## config.mk

```make
export PLATFORM = asap7
export DESIGN_NAME = key_note_controller
export DESIGN_NICKNAME = d
export VERILOG_FILES = /design/src/rtl/note_pkg.sv /design/src/rtl/note_key_stack.sv /design/src/rtl/key_note_controller.sv
export SDC_FILE = /design/constraint.sdc
export NUM_CORES = 1
export LEC_CHECK = 0
export ABC_CLOCK_PERIOD_IN_PS = 310
export BUFFER_PORTS_ARGS = -buffer_cell BUFx4_ASAP7_75t_R
export CAP_MARGIN = 10
export CORE_ASPECT_RATIO = 1.5
export CORE_MARGIN = 1.2
export CORE_UTILIZATION = 54
export CORNER = BC
export CTS_CLUSTER_DIAMETER = 25
export CTS_CLUSTER_SIZE = 20
export DETAILED_ROUTE_END_ITERATION = 12
export PLACE_DENSITY_LB_ADDON = 0.05
export SLEW_MARGIN = 40
export SYNTH_ARGS = -nofsm -noshare
export SYNTH_HDL_FRONTEND = slang
export SYNTH_SLANG_ARGS = --single-unit
```

## constraint.sdc

```tcl
# times in ps, capacitances in fF
create_clock -name Clk -period 310 [get_ports Clk]
set_clock_uncertainty 15 [all_clocks]
set_input_delay 62 -clock Clk [delete_from_list [all_inputs] [get_ports Clk]]
set_output_delay 62 -clock Clk [all_outputs]
set_load 1 [all_outputs]
```

## src/rtl/note_pkg.sv

```systemverilog
// Shared definitions for the PS/2 note-key controller: the note scan-code table,
// the prefix bytes and the byte-parser states.
package note_pkg;

   localparam int NUM_NOTES = 22;

   localparam logic [7:0] BREAK_PREFIX = 8'hF0;
   localparam logic [7:0] EXT_PREFIX   = 8'hE0;

   localparam logic [7:0] NOTE_CODES [NUM_NOTES] = '{
      8'h0D, 8'h16, 8'h15, 8'h1E, 8'h1D, 8'h24, 8'h25, 8'h2D, 8'h2E, 8'h2C, 8'h36,
      8'h35, 8'h3C, 8'h3E, 8'h43, 8'h46, 8'h44, 8'h4D, 8'h4E, 8'h54, 8'h55, 8'h5B
   };

   typedef enum logic [1:0] {
      StIdle,
      StBrk,
      StExt,
      StExtBrk
   } parse_state_e;

   function automatic logic is_note_code(input logic [7:0] code);
      logic hit;
      hit = 1'b0;
      for (int i = 0; i < NUM_NOTES; i++) begin
         if (NOTE_CODES[i] == code) hit = 1'b1;
      end
      return hit;
   endfunction

endpackage

```

## src/rtl/note_key_stack.sv

```systemverilog
// Age-ordered store of held note keys: slot 0 is the oldest, slot count-1 the newest.
// Unused slots are kept at zero so removal can shift uniformly.
module note_key_stack
   import note_pkg::*;
#(
   parameter int unsigned Depth = 4,
   localparam int unsigned CntW = $clog2(Depth + 1),
   localparam int unsigned IdxW = $clog2(Depth)
) (
   input  logic            i_clk,
   input  logic            i_rst_n,
   input  logic            i_clear,
   input  logic            i_make,
   input  logic            i_break,
   input  logic [7:0]      i_code,
   output logic [7:0]      o_newest,
   output logic [CntW-1:0] o_count,
   output logic            o_evict
);

   logic [7:0]      r_keys [Depth];
   logic [CntW-1:0] r_count;
   logic            r_evict;

   logic [7:0]      w_keys_next [Depth];
   logic [CntW-1:0] w_count_next;
   logic            w_evict_next;
   logic            w_hit;
   logic [IdxW-1:0] w_hit_idx;
   logic            w_full;
   logic [IdxW-1:0] w_newest_idx;

   // Membership query restricted to the occupied slots.
   always_comb begin
      w_hit     = 1'b0;
      w_hit_idx = '0;
      for (int i = 0; i < Depth; i++) begin
         if (!w_hit && (CntW'(i) < r_count) && (r_keys[i] == i_code)) begin
            w_hit     = 1'b1;
            w_hit_idx = IdxW'(i);
         end
      end
   end

   assign w_full = (r_count == CntW'(Depth));

   always_comb begin
      w_keys_next  = r_keys;
      w_count_next = r_count;
      w_evict_next = 1'b0;
      if (i_clear) begin
         for (int i = 0; i < Depth; i++) w_keys_next[i] = '0;
         w_count_next = '0;
      end else if (i_make && !w_hit) begin
         if (w_full) begin
            for (int i = 0; i < Depth - 1; i++) w_keys_next[i] = r_keys[i+1];
            w_keys_next[Depth-1] = i_code;
            w_evict_next         = 1'b1;
         end else begin
            w_keys_next[r_count[IdxW-1:0]] = i_code;
            w_count_next                   = r_count + 1'b1;
         end
      end else if (i_break && w_hit) begin
         // Close the gap left by the released key, keeping age order.
         for (int i = 0; i < Depth - 1; i++) begin
            if (IdxW'(i) >= w_hit_idx) w_keys_next[i] = r_keys[i+1];
         end
         w_keys_next[Depth-1] = '0;
         w_count_next         = r_count - 1'b1;
      end
   end

   always_ff @(posedge i_clk) begin
      if (!i_rst_n) begin
         for (int i = 0; i < Depth; i++) r_keys[i] <= '0;
         r_count <= '0;
         r_evict <= 1'b0;
      end else begin
         r_keys  <= w_keys_next;
         r_count <= w_count_next;
         r_evict <= w_evict_next;
      end
   end

   assign w_newest_idx = IdxW'(r_count - 1'b1);

   always_comb begin
      o_newest = 8'h00;
      if (r_count != '0) o_newest = r_keys[w_newest_idx];
   end

   assign o_count = r_count;
   assign o_evict = r_evict;

endmodule

```

## src/rtl/key_note_controller.sv

```systemverilog
// PS/2 scan-code parser driving a last-note-priority held-key stack; outputs are
// registered from the stack state, so each accepted byte shows one cycle later.
module key_note_controller
   import note_pkg::*;
#(
   parameter int unsigned DEPTH = 4,
   localparam int unsigned CntW = $clog2(DEPTH + 1)
) (
   input  logic            Clk,
   input  logic            Reset_n,
   input  logic [7:0]      ScanCode,
   input  logic            ScanValid,
   input  logic            Clear,
   output logic [7:0]      KeyboardData,
   output logic            Enable,
   output logic [CntW-1:0] HeldCount,
   output logic            Evicted
);

   parse_state_e    r_state;
   parse_state_e    w_state_next;
   logic            w_make;
   logic            w_break;
   logic            w_is_note;

   logic [7:0]      w_newest;
   logic [CntW-1:0] w_count;
   logic            w_evict;

   logic [7:0]      r_kbd;
   logic            r_enable;
   logic [CntW-1:0] r_held;
   logic            r_evicted;

   assign w_is_note = is_note_code(ScanCode);

   always_comb begin
      w_state_next = r_state;
      w_make       = 1'b0;
      w_break      = 1'b0;
      if (Clear) begin
         w_state_next = StIdle;
      end else if (ScanValid) begin
         case (r_state)
            StIdle: begin
               if (ScanCode == BREAK_PREFIX) begin
                  w_state_next = StBrk;
               end else if (ScanCode == EXT_PREFIX) begin
                  w_state_next = StExt;
               end else begin
                  w_make = w_is_note;
               end
            end
            StBrk: begin
               w_break      = w_is_note;
               w_state_next = StIdle;
            end
            // Extended keys never sound; swallow the byte.
            StExt: begin
               w_state_next = (ScanCode == BREAK_PREFIX) ? StExtBrk : StIdle;
            end
            default: w_state_next = StIdle;
         endcase
      end
   end

   note_key_stack #(
      .Depth (DEPTH)
   ) u_stack (
      .i_clk    (Clk),
      .i_rst_n  (Reset_n),
      .i_clear  (Clear),
      .i_make   (w_make),
      .i_break  (w_break),
      .i_code   (ScanCode),
      .o_newest (w_newest),
      .o_count  (w_count),
      .o_evict  (w_evict)
   );

   always_ff @(posedge Clk) begin
      if (!Reset_n) begin
         r_state   <= StIdle;
         r_kbd     <= 8'h00;
         r_enable  <= 1'b0;
         r_held    <= '0;
         r_evicted <= 1'b0;
      end else begin
         r_state   <= w_state_next;
         r_kbd     <= w_newest;
         r_enable  <= (w_count != '0);
         r_held    <= w_count;
         r_evicted <= w_evict;
      end
   end

   assign KeyboardData = r_kbd;
   assign Enable       = r_enable;
   assign HeldCount    = r_held;
   assign Evicted      = r_evicted;

endmodule

```

==> Yosys cells after proc, flatten, opt, wreduce, memory -nomap -nowiden <==
Index checks and enable logic that the tools add are counted.
{ "totals": {"reg_bits": 51, "in_bits": 12, "output_inout_bits": 13, "wordCells": 145} }
{ "classes": {"addsub": 2, "magnitude_cmp": 10, "n_eq_ne": 33, "mux": 57, "bitwise_logic": 4, "n_reduce_logical": 28} }
{ "ops": {"columns": ["op", "count"], "rows": [
  ["32-bit two-way mux", 3],
  ["6-bit by 8-bit equality test with 1-bit output, first input constant", 9],
  ["7-bit by 8-bit equality test with 1-bit output, first input constant", 8],
  ["8-bit two-way mux", 6],
  ["1-bit two-way mux", 36],
  ["32-bit bitwise mux", 1],
  ["5-bit by 8-bit equality test with 1-bit output, first input constant", 4],
  ["8-bit equality test", 4],
  ["8-bit binary-select mux with 2-bit select", 1],
  ["8-bit demux with 2-bit select", 1],
  ["8-bit equality test, second input constant", 2],
  ["2-bit AND reduction", 6],
  ["1-bit logical AND", 10],
  ["2-bit two-way mux", 5],
  ["3-bit two-way mux", 3],
  ["4-bit by 8-bit equality test with 1-bit output, first input constant", 1],
  ["2-bit nonzero test", 4],
  ["3-bit greater-or-equal comparator, second input constant", 2],
  ["1-bit by 3-bit < comparator with 1-bit output, first input constant", 2],
  ["2-bit by 3-bit < comparator with 1-bit output, first input constant", 2],
  ["2-bit NOT with 3-bit output", 2],
  ["1-bit by 2-bit greater-or-equal comparator with 1-bit output, first input constant", 2],
  ["1-bit zero test", 4],
  ["2-bit one-hot mux with 2 select lines", 1],
  ["other kinds (14)", 15]
]} }

==> Depth between registers and ports, before layout <==
Gate-level depths: netlist (run 1).
{ "logic_depth": {"ltp_word": 31, "mapped_depth": 11, "depth_no_buf": 8} }

==> Modules after synthesis <==
A second synthesis (run 1) with hierarchy kept.
{ "hier_totals": {"hier_cells": 422, "area_unflattened_um2": 52.357} }
{ "modules_own_cells": {"columns": ["module", "instances", "cells_each", "area_each_um2", "seq_area_each_um2"], "rows": [
  ["note_key_stack", 1, 337, 42.369, 10.498],
  ["key_note_controller", 1, 85, 9.987, 4.374]
]} }

==> Worst setup path before layout (run 1) <==
No wires, ideal clock.
{ "synth_timing": {"kind": "input-to-reg", "start": "input ScanCode[0]", "end": "register u_stack.r_keys[20] in the netlist's numbering", "setup_time_ps": 15.2, "t_arrival_ps": 277.0, "t_required_ps": 279.8, "setup_slack_ps": 2.8, "stages": 10, "path_buffers": 2, "path_cell_list": "BUFx6f -> XNOR2x2 -> OR4x1 -> OR4x1 -> AND2x4 -> AO211x2 -> AO222x2 -> BUFx6f -> NAND2x1 -> AND3x2"} }
{ "synth_between": {"elab_chain_len": 31, "word_cells_on_any_way": 83, "cone_classes": "1 x order compare; 28 x eq/ne; 38 x mux; 16 x reduce/logical"} }
{ "synth_lines": {"columns": ["element", "line_no", "text"], "rows": [
  ["start: declaration", "key_note_controller.sv:11", "input logic [7:0] ScanCode,"],
  ["4-bit by 8-bit equality test with 1-bit output", "note_pkg.sv:26", "if (NOTE_CODES[i] == code) hit = 1'b1;"],
  ["1-bit two-way mux (22 in a row)", "note_pkg.sv:26", null],
  ["1-bit two-way mux", "key_note_controller.sv:48", "end else if (ScanCode == EXT_PREFIX) begin"],
  ["1-bit two-way mux", "key_note_controller.sv:46", "if (ScanCode == BREAK_PREFIX) begin"],
  ["1-bit two-way mux", "key_note_controller.sv:44", "case (r_state)"],
  ["1-bit two-way mux", "key_note_controller.sv:43", "end else if (ScanValid) begin"],
  ["1-bit two-way mux", "key_note_controller.sv:41", "if (Clear) begin"],
  ["1-bit logical AND", "note_key_stack.sv:54", "end else if (i_make && !w_hit) begin"],
  ["2-bit nonzero test (no source line)", null, null],
  ["2-bit AND reduction (no source line)", null, null],
  ["end signal: assignment", "note_key_stack.sv:79", "r_keys <= w_keys_next;"],
  ["end: declaration", "note_key_stack.sv:21", "logic [7:0] r_keys [Depth];"]
]} }
Parallel ways exist; a longest one is shown, timed or not.
A chain may end at the register's enable or synchronous reset.

==> Worst setup path in the final report (run 1) <==
{ "layout_timing": {"start": "register u_stack.r_keys[28] in the netlist's numbering", "end": "register u_stack.r_keys[17] in the netlist's numbering"} }
{ "layout_between": {"elab_chain_len": 19, "word_cells_on_any_way": 26, "cone_classes": "1 x order compare; 1 x eq/ne; 8 x mux; 16 x reduce/logical"} }
{ "layout_lines": {"columns": ["element", "line_no", "text"], "rows": [
  ["8-bit equality test (*)", "note_key_stack.sv:38", "if (!w_hit && (CntW'(i) < r_count) && (r_keys[i] == i_code)) begin"],
  ["1-bit logical AND (*)", "note_key_stack.sv:38", null],
  ["1-bit two-way mux (*)", "note_key_stack.sv:38", null],
  ["branches (longest 16 deep; another with 2-bit two-way mux)", null, null]
]} }
Mark *: on every way between the ends.

==> flow_summary_export.csv, run 1 <==
group,metric,value,unit
yosys,synth_cell_type_count,38,
global_routing,grt_pass1_vias,3020,
critical_path,cp_data_required_time,339,ps
yosys,ys_ff_latch,46,
die,fp-row-count,40,
global_routing,grtUsageTotal,8.50,%
global_routing,overflow,0,
clocking,cts_hold_buf,0,
final_layout,drive_gt1_share,38.2,%
critical_path,startpoint_type,"register",
final_layout,finalNonFillerCells,467,
power,total_power,0.448,mW
clocking,tritoncts,"built",
die,pin_count,25,
placement,placedCellCount,459,
yosys,yosysSeqAreaShare,30.6,%
global_routing,grt_max_degree,34,
timing,fmax,3370,MHz
final_layout,syn_to_final_growth,15.0,%
final_layout,multiInputGateArea,25.8,um2
critical_path,r2r-end,"u_stack.r_keys[17]$_SDFFE_PP0P_",
critical_path,crit_type,"register to register",
worst_hold_path,hold_path_class,"primary input to register",
yosys,yosys.area.top_type_share,30.6,%
yosys,yosysTopAreaCell,"DFFHQNx1",
route,viasPerCell,6.82,
route,vias,3185,
yosys,syn_area_per_cell,0.126,um2
die,die_h,13.4,um
placement,place_congestion,0.526,
critical_path,critPathLaunch,"u_stack.r_keys[28]$_SDFFE_PP0P_",
route,ant_nets,0,
clocking,numCtsBuffers,5,
placement,dp_hpwl,687,um
die,die-area,131,um2
critical_path,critPathArrivalTime,326,ps
timing,fin_crit_sh,95.8,%
critical_path,regToRegSetupSlack,13,ps
yosys,netlist_top_cells_area,"DFFHQNx1 (31%), NAND2x1 (8.8%), XNOR2x2 (7.3%), AO221x1 (5.3%), INVx1 (5.0%)",
final_layout,regArea,13.4,um2
placement,place_area,49.3,um2
clocking,cts_setup_buffers,0,
timing,finalCriticalPeriod,297,ps
flow_run,cap_viol_max_count,0,
clocking,clk_latency,44,ps
timing,maxSlewHeadroom,77.1,%
status,outcome,"finished clean",
timing,finalSetupViolCount,0,
worst_hold_path,holdPathStages,2,
placement,port-buffer-count,23,
die,coreArea,78.7,um2
timing,worst_slew_pin_slew,73.4,ps
clocking,cts_max_level,2,
route,wl_per_cell,1.91,um
route,routed_wl,893,um
critical_path,critPathCaptureType,"register",
power,ir_drop,0.00302,V
critical_path,worstRegToRegCells,8,
yosys,ys_warn_count,1,
power,power_density,8900,nW/um2
clocking,clk_pin_slew_worst_paths,20,ps
route,drt_first_iter_violations,97,
yosys,synthCells,348,
yosys,syn_area,43.8,um2
power,p_leak,34.6,nW
clocking,root_buffer,"BUFx4",
die,start_util,55.6,%
final_layout,num_antenna_cells,0,
critical_path,critPathMaxFanout,14,
timing,finalMaxSlewViolations,0,
timing,whs,22.6,ps
timing,rsz0062_at_grt,"no",
global_routing,grt_pass1_wl,1440,um
route,drc_errors,0,
route,drtPass1Iterations,4,
critical_path,reg2reg_from,"u_stack.r_keys[28]$_SDFFE_PP0P_",
final_layout,n_fill_cell,445,
clocking,clock_path_buffers,2,
die,fp.dieW,9.75,um
yosys,syn_nets,360,
final_layout,finalNetCount,398,
final_layout,final_util,64.0,%
clocking,post_cts_resize_count,0,
clocking,clock_sink_count,46,
final_layout,postLayoutCellArea,50.4,um2
critical_path,crit_end,"u_stack.r_keys[17]$_SDFFE_PP0P_",
timing,hold_violations,0,
## sequential cells by signal, indices dropped and copies added (netlist names)
| register | cells |
|---|---|
| u_stack.o_evict | 1 |
| Enable | 1 |
| u_stack.r_keys | 28 |
| u_stack.o_count | 3 |
| r_state | 2 |
| KeyboardData | 7 |
| Evicted | 1 |
| HeldCount | 3 |
## final cells by class
cell class | count | area share (%)
flip-flops and latches | 46 | 26.6
tie cells | 1 | 0.0868
inverters | 50 | 4.34
multi-input cells | 227 | 51.2
well taps | 80 | 4.63
clock inverters | 1 | 0.145
repair buffers | 55 | 10.9
clock buffers | 7 | 2.03
## through the flow
step	worst slack [ps]	TNS, ps
4_1_cts	16.4	0
3_5_place_dp	-21.5	-460
3_3_place_gp	-20.1	-421
5_1_grt	9.68	0
6_report	12.9	0
2_1_floorplan	2.84	0
## report_power, final
part           leakage, nW  switching, mW  internal, mW
logic                 26.1         0.0269        0.0296
registers             7.59        0.00120         0.224
clock network        0.930         0.0795        0.0875
total                 34.6          0.108         0.341
## synth_stat cells, drive strengths merged
cell type / number
OR3: 4
AO21: 7
AND2: 17
AND5: 4
OA31: 1
DFFHQN: 46
OA33: 1
OA21: 13
AND3: 29
AO221: 21
OA211: 15
XNOR2: 29
AOI22: 1
OR5: 3
AND4: 6
OR4: 9
AO211: 1
AO222: 1
NOR2: 7
TIELO: 1
AO32: 10
NAND2: 44
BUF: 24
INV: 50
AO22: 2
NOR3: 1
OAI22: 1
## cell families (layout without fill, tap and decap cells)
kind of cell	Yosys count	in the layout	synth area share (%)
compound gates	74	74	21.3
xor+xnor	29	29	10.9
buf+inv	74	113	10.3
flops	46	46	30.6
other cells	1	1	0.0998
simple gates	124	124	26.8
## metal layers
metal  share of wire, %  wire, um  track usage (%)
M2                   37       329             17.6
M3                   52       468             19.1
M4                  7.6        68             1.79
M5                  3.0        27             2.38
M6                    0         0                0
M7                    0         0                0
## cell usage in the layout, fill, tap and decap left out, drive strengths merged
cell type and n:
AO222 1, DFFHQN 46, AND4 6, OR3 4, AO22 2, OA21 13, AO221 21, BUF 62
OR5 3, NOR3 1, AND3 29, AO21 7, INV 51, AO32 10, XNOR2 29, NAND2 44
OR4 9, AND5 4, TIELO 1, OA31 1, OA211 15, OA33 1, OAI22 1, NOR2 7
AND2 17, AO211 1, AOI22 1
## how the worst min path moves through the flow
stage          slack, ps                  startpoint                       to
6_report              23                     Reset_n  HeldCount[1]$_SDFF_PN0_
5_1_grt               21                     Reset_n       Evicted$_SDFF_PN0_
4_1_cts               22                     Reset_n  HeldCount[1]$_SDFF_PN0_
3_5_place_dp          27  u_stack.o_evict$_SDFF_PP0_       Evicted$_SDFF_PN0_
3_3_place_gp          26  u_stack.o_evict$_SDFF_PP0_       Evicted$_SDFF_PN0_
2_1_floorplan         26  u_stack.o_evict$_SDFF_PP0_       Evicted$_SDFF_PN0_
## worst max-delay path, stage by stage (launching register included)
cell and delay [ps]:
DFFHQNx1 49, XNOR2x1 21, OR4x1 35, OR3x1 27
AND2x2 17, OR4x2 33, AO222x2 49, AO221x2 33
AND3x1 13
Note: power is estimated with default switching activity, not from simulation.
==> run 2, diff against run 1 <==
CORE_UTILIZATION = 55   (was 54)
SYNTH_HIERARCHICAL = 1   (was unset)
SYNTH_MINIMUM_KEEP_SIZE = 0   (was unset)
==> flow_summary_export.csv, run 2 <==
group,metric,value,unit
power,p_leak,44.4,nW
route,m3_length,686,um
critical_path,cp_data_required_time,333,ps
clocking,tritoncts,"built",
yosys,yosysSeqAreaShare,28.4,%
yosys,ys_warn_count,33,
clocking,clk_pin_slew_worst_paths,22,ps
final_layout,postLayoutCellArea,60.0,um2
yosys,ys_async_sr_fraction,0,%
die,coreArea,91.5,um2
route,drt_first_iter_violations,102,
placement,pre_cts_ws,-14.6,ps
clocking,clk_latency,46,ps
timing,fin_tns_setup,0,ps
clocking,clock_path_buffers,2,
global_routing,grt_max_degree,29,
route,routed_wl,1200,um
route,wl_per_cell,2.16,um
die,fp.dieW,10.4,um
yosys,ys_ff_latch,51,
power,power_density,8120,nW/um2
global_routing,overflow,0,
die,die-area,149,um2
flow_run,cap_viol_max_count,0,
timing,hold_violations,0,
clocking,cts_setup_buffers,0,
clocking,root_buffer,"BUFx4",
critical_path,reg2reg_from,"u_stack/r_keys[28]$_SDFFE_PP0P_",
route,vias,4134,
critical_path,critPathMaxFanout,9,
worst_hold_path,hold_path_class,"register to register",
die,die_h,14.3,um
route,drc_errors,0,
yosys,synth_ff_type,"DFFHQNx1",
route,drtPass1Iterations,4,
die,start_util,57.2,%
clocking,cts_hold_buf,0,
yosys,synthCells,422,
clocking,post_cts_resize_count,0,
route,wl_m4,91,um
global_routing,grt_pass1_vias,3941,
final_layout,regMostFlops,"u_stack/r_keys",
yosys,syn_nets,434,
clocking,clock_sink_count,51,
power,ir_drop,0.00366,V
route,ant_nets,0,
timing,finalMaxSlewViolations,0,
critical_path,regToRegSetupSlack,34,ps
critical_path,critPathLaunch,"ScanCode[4]",
final_layout,largest_reg_flops,32,
route,viasPerCell,7.46,
final_layout,drive_gt1_share,41.7,%
critical_path,crit_type,"primary input to register",
status,outcome,"finished clean",
final_layout,n_fill_cell,493,
placement,port-buffer-count,24,
clocking,cts_max_level,2,
timing,finalCriticalPeriod,277,ps
global_routing,grt_pass1_wl,1900,um
yosys,syn_area_per_cell,0.124,um2
yosys,syn_area,52.4,um2
die,fp-row-count,43,
critical_path,startpoint_type,"primary input",
route,top_layer_used,"M5",
placement,place_area,58.9,um2
final_layout,finalNetCount,479,
timing,fin_crit_sh,89.2,%
clocking,numCtsBuffers,5,
critical_path,critPathCaptureType,"register",
final_layout,final_common_cell,"INVx1",
final_layout,syn_to_final_growth,14.6,%
yosys,yosys-top-cells-count,"INVx1 (54), DFFHQNx1 (51), AND3x1 (30), OA211x2 (30), NAND2x1 (29)",
timing,maxSlewHeadroom,76.1,%
yosys,synth_cell_type_count,36,
worst_hold_path,hold_start,"u_stack/o_evict$_SDFF_PP0_",
timing,finalSetupViolCount,0,
critical_path,critPathArrivalTime,300,ps
power,total_power,0.487,mW
yosys,yosysTopAreaCell,"DFFHQNx1",
final_layout,final_cell_mix,"INVx1 (54), DFFHQNx1 (51), BUFx3 (34), AND3x1 (30), OA211x2 (30)",
yosys,netlist_top_cells_area,"DFFHQNx1 (28%), OA211x2 (6.7%), XNOR2x2 (6.1%), AO32x1 (5.8%), AND3x1 (5.0%)",
timing,worst_slew_pin_slew,76.3,ps
timing,rsz0062_at_grt,"no",
route,wl_m2,387,um
timing,fmax,3610,MHz
yosys,yosys.area.top_type_share,28.4,%
yosys,yosysMostFrequentCell,"INVx1",
placement,dp_hpwl,923,um
timing,setup_slack,33.4,ps
final_layout,num_antenna_cells,0,
global_routing,grtUsageTotal,9.83,%
placement,place_congestion,0.577,
die,pin_count,25,
-- run 2: cell types whose count changed in the layout (fill, tap and decap cells not counted), sizes merged, moves of 12 or more --
cell / change
AO21: +18
AO32: +16
XOR2: +16
OA211: +15
AO221: -14
NAND2: -13
AND2: +12
-- run 2: layout make-up --
class	count	area [um2]	share of cell area (%)
multi-input cells	288	32.5	54.2
flip-flops and latches	51	14.9	24.8
clock inverters	1	0.117	0.194
well taps	86	2.51	4.18
inverters	55	2.42	4.04
clock buffers	7	0.977	1.63
repair buffers	66	6.59	11.0
-- run 2: kinds of logic (layout without fill, tap and decap cells) --
family / after synthesis / after routing / share of synthesized area [%]
flops: 51 / 51 / 28.4
xor+xnor: 36 / 36 / 11.0
simple gates: 129 / 129 / 23.0
compound gates: 123 / 123 / 28.0
buf+inv: 83 / 129 / 9.52
-- run 2: where the power goes --
part | switching [mW] | leakage [nW] | internal (mW)
sequential | 0.000931 | 8.42 | 0.247
clock | 0.0878 | 0.935 | 0.0857
combinational | 0.0319 | 35.0 | 0.0340
-- run 2: per-layer routing --
metal,vias to the layer above,track usage [%]
M7,-,0
M6,0,0
M5,0,2.48
M4,36,1.90
M3,249,23.6
M2,2248,18.8
M1,1601,-
-- run 2: worst paths after layout --
kind,endpoint,depth (start not counted)
hold / removal,Evicted$_SDFF_PN0_,2
setup reg to reg,u_stack/r_keys[10]$_SDFFE_PP0P_,7
setup / recovery,u_stack/r_keys[10]$_SDFFE_PP0P_,9
hold reg to reg,Evicted$_SDFF_PN0_,2
-- run 2: critical path: stages --
cell and delay [ps]:
BUFx4 19, BUFx6f 16, XNOR2x2 26, OR4x1 31
OR4x1 30, OA21x2 26, NAND2x2 18, AO32x1 39
OA21x2 25
-- run 2: stage by stage --
stage                     hold WS, ps  instances  utilization (%)
after floorplan                  24.9        422                -
after global placement           25.2        546             64.3
after detailed placement         26.0        546             64.3
after CTS                        26.3        554             65.5
after global routing             28.2        554             65.5
final                            26.2        554             65.5
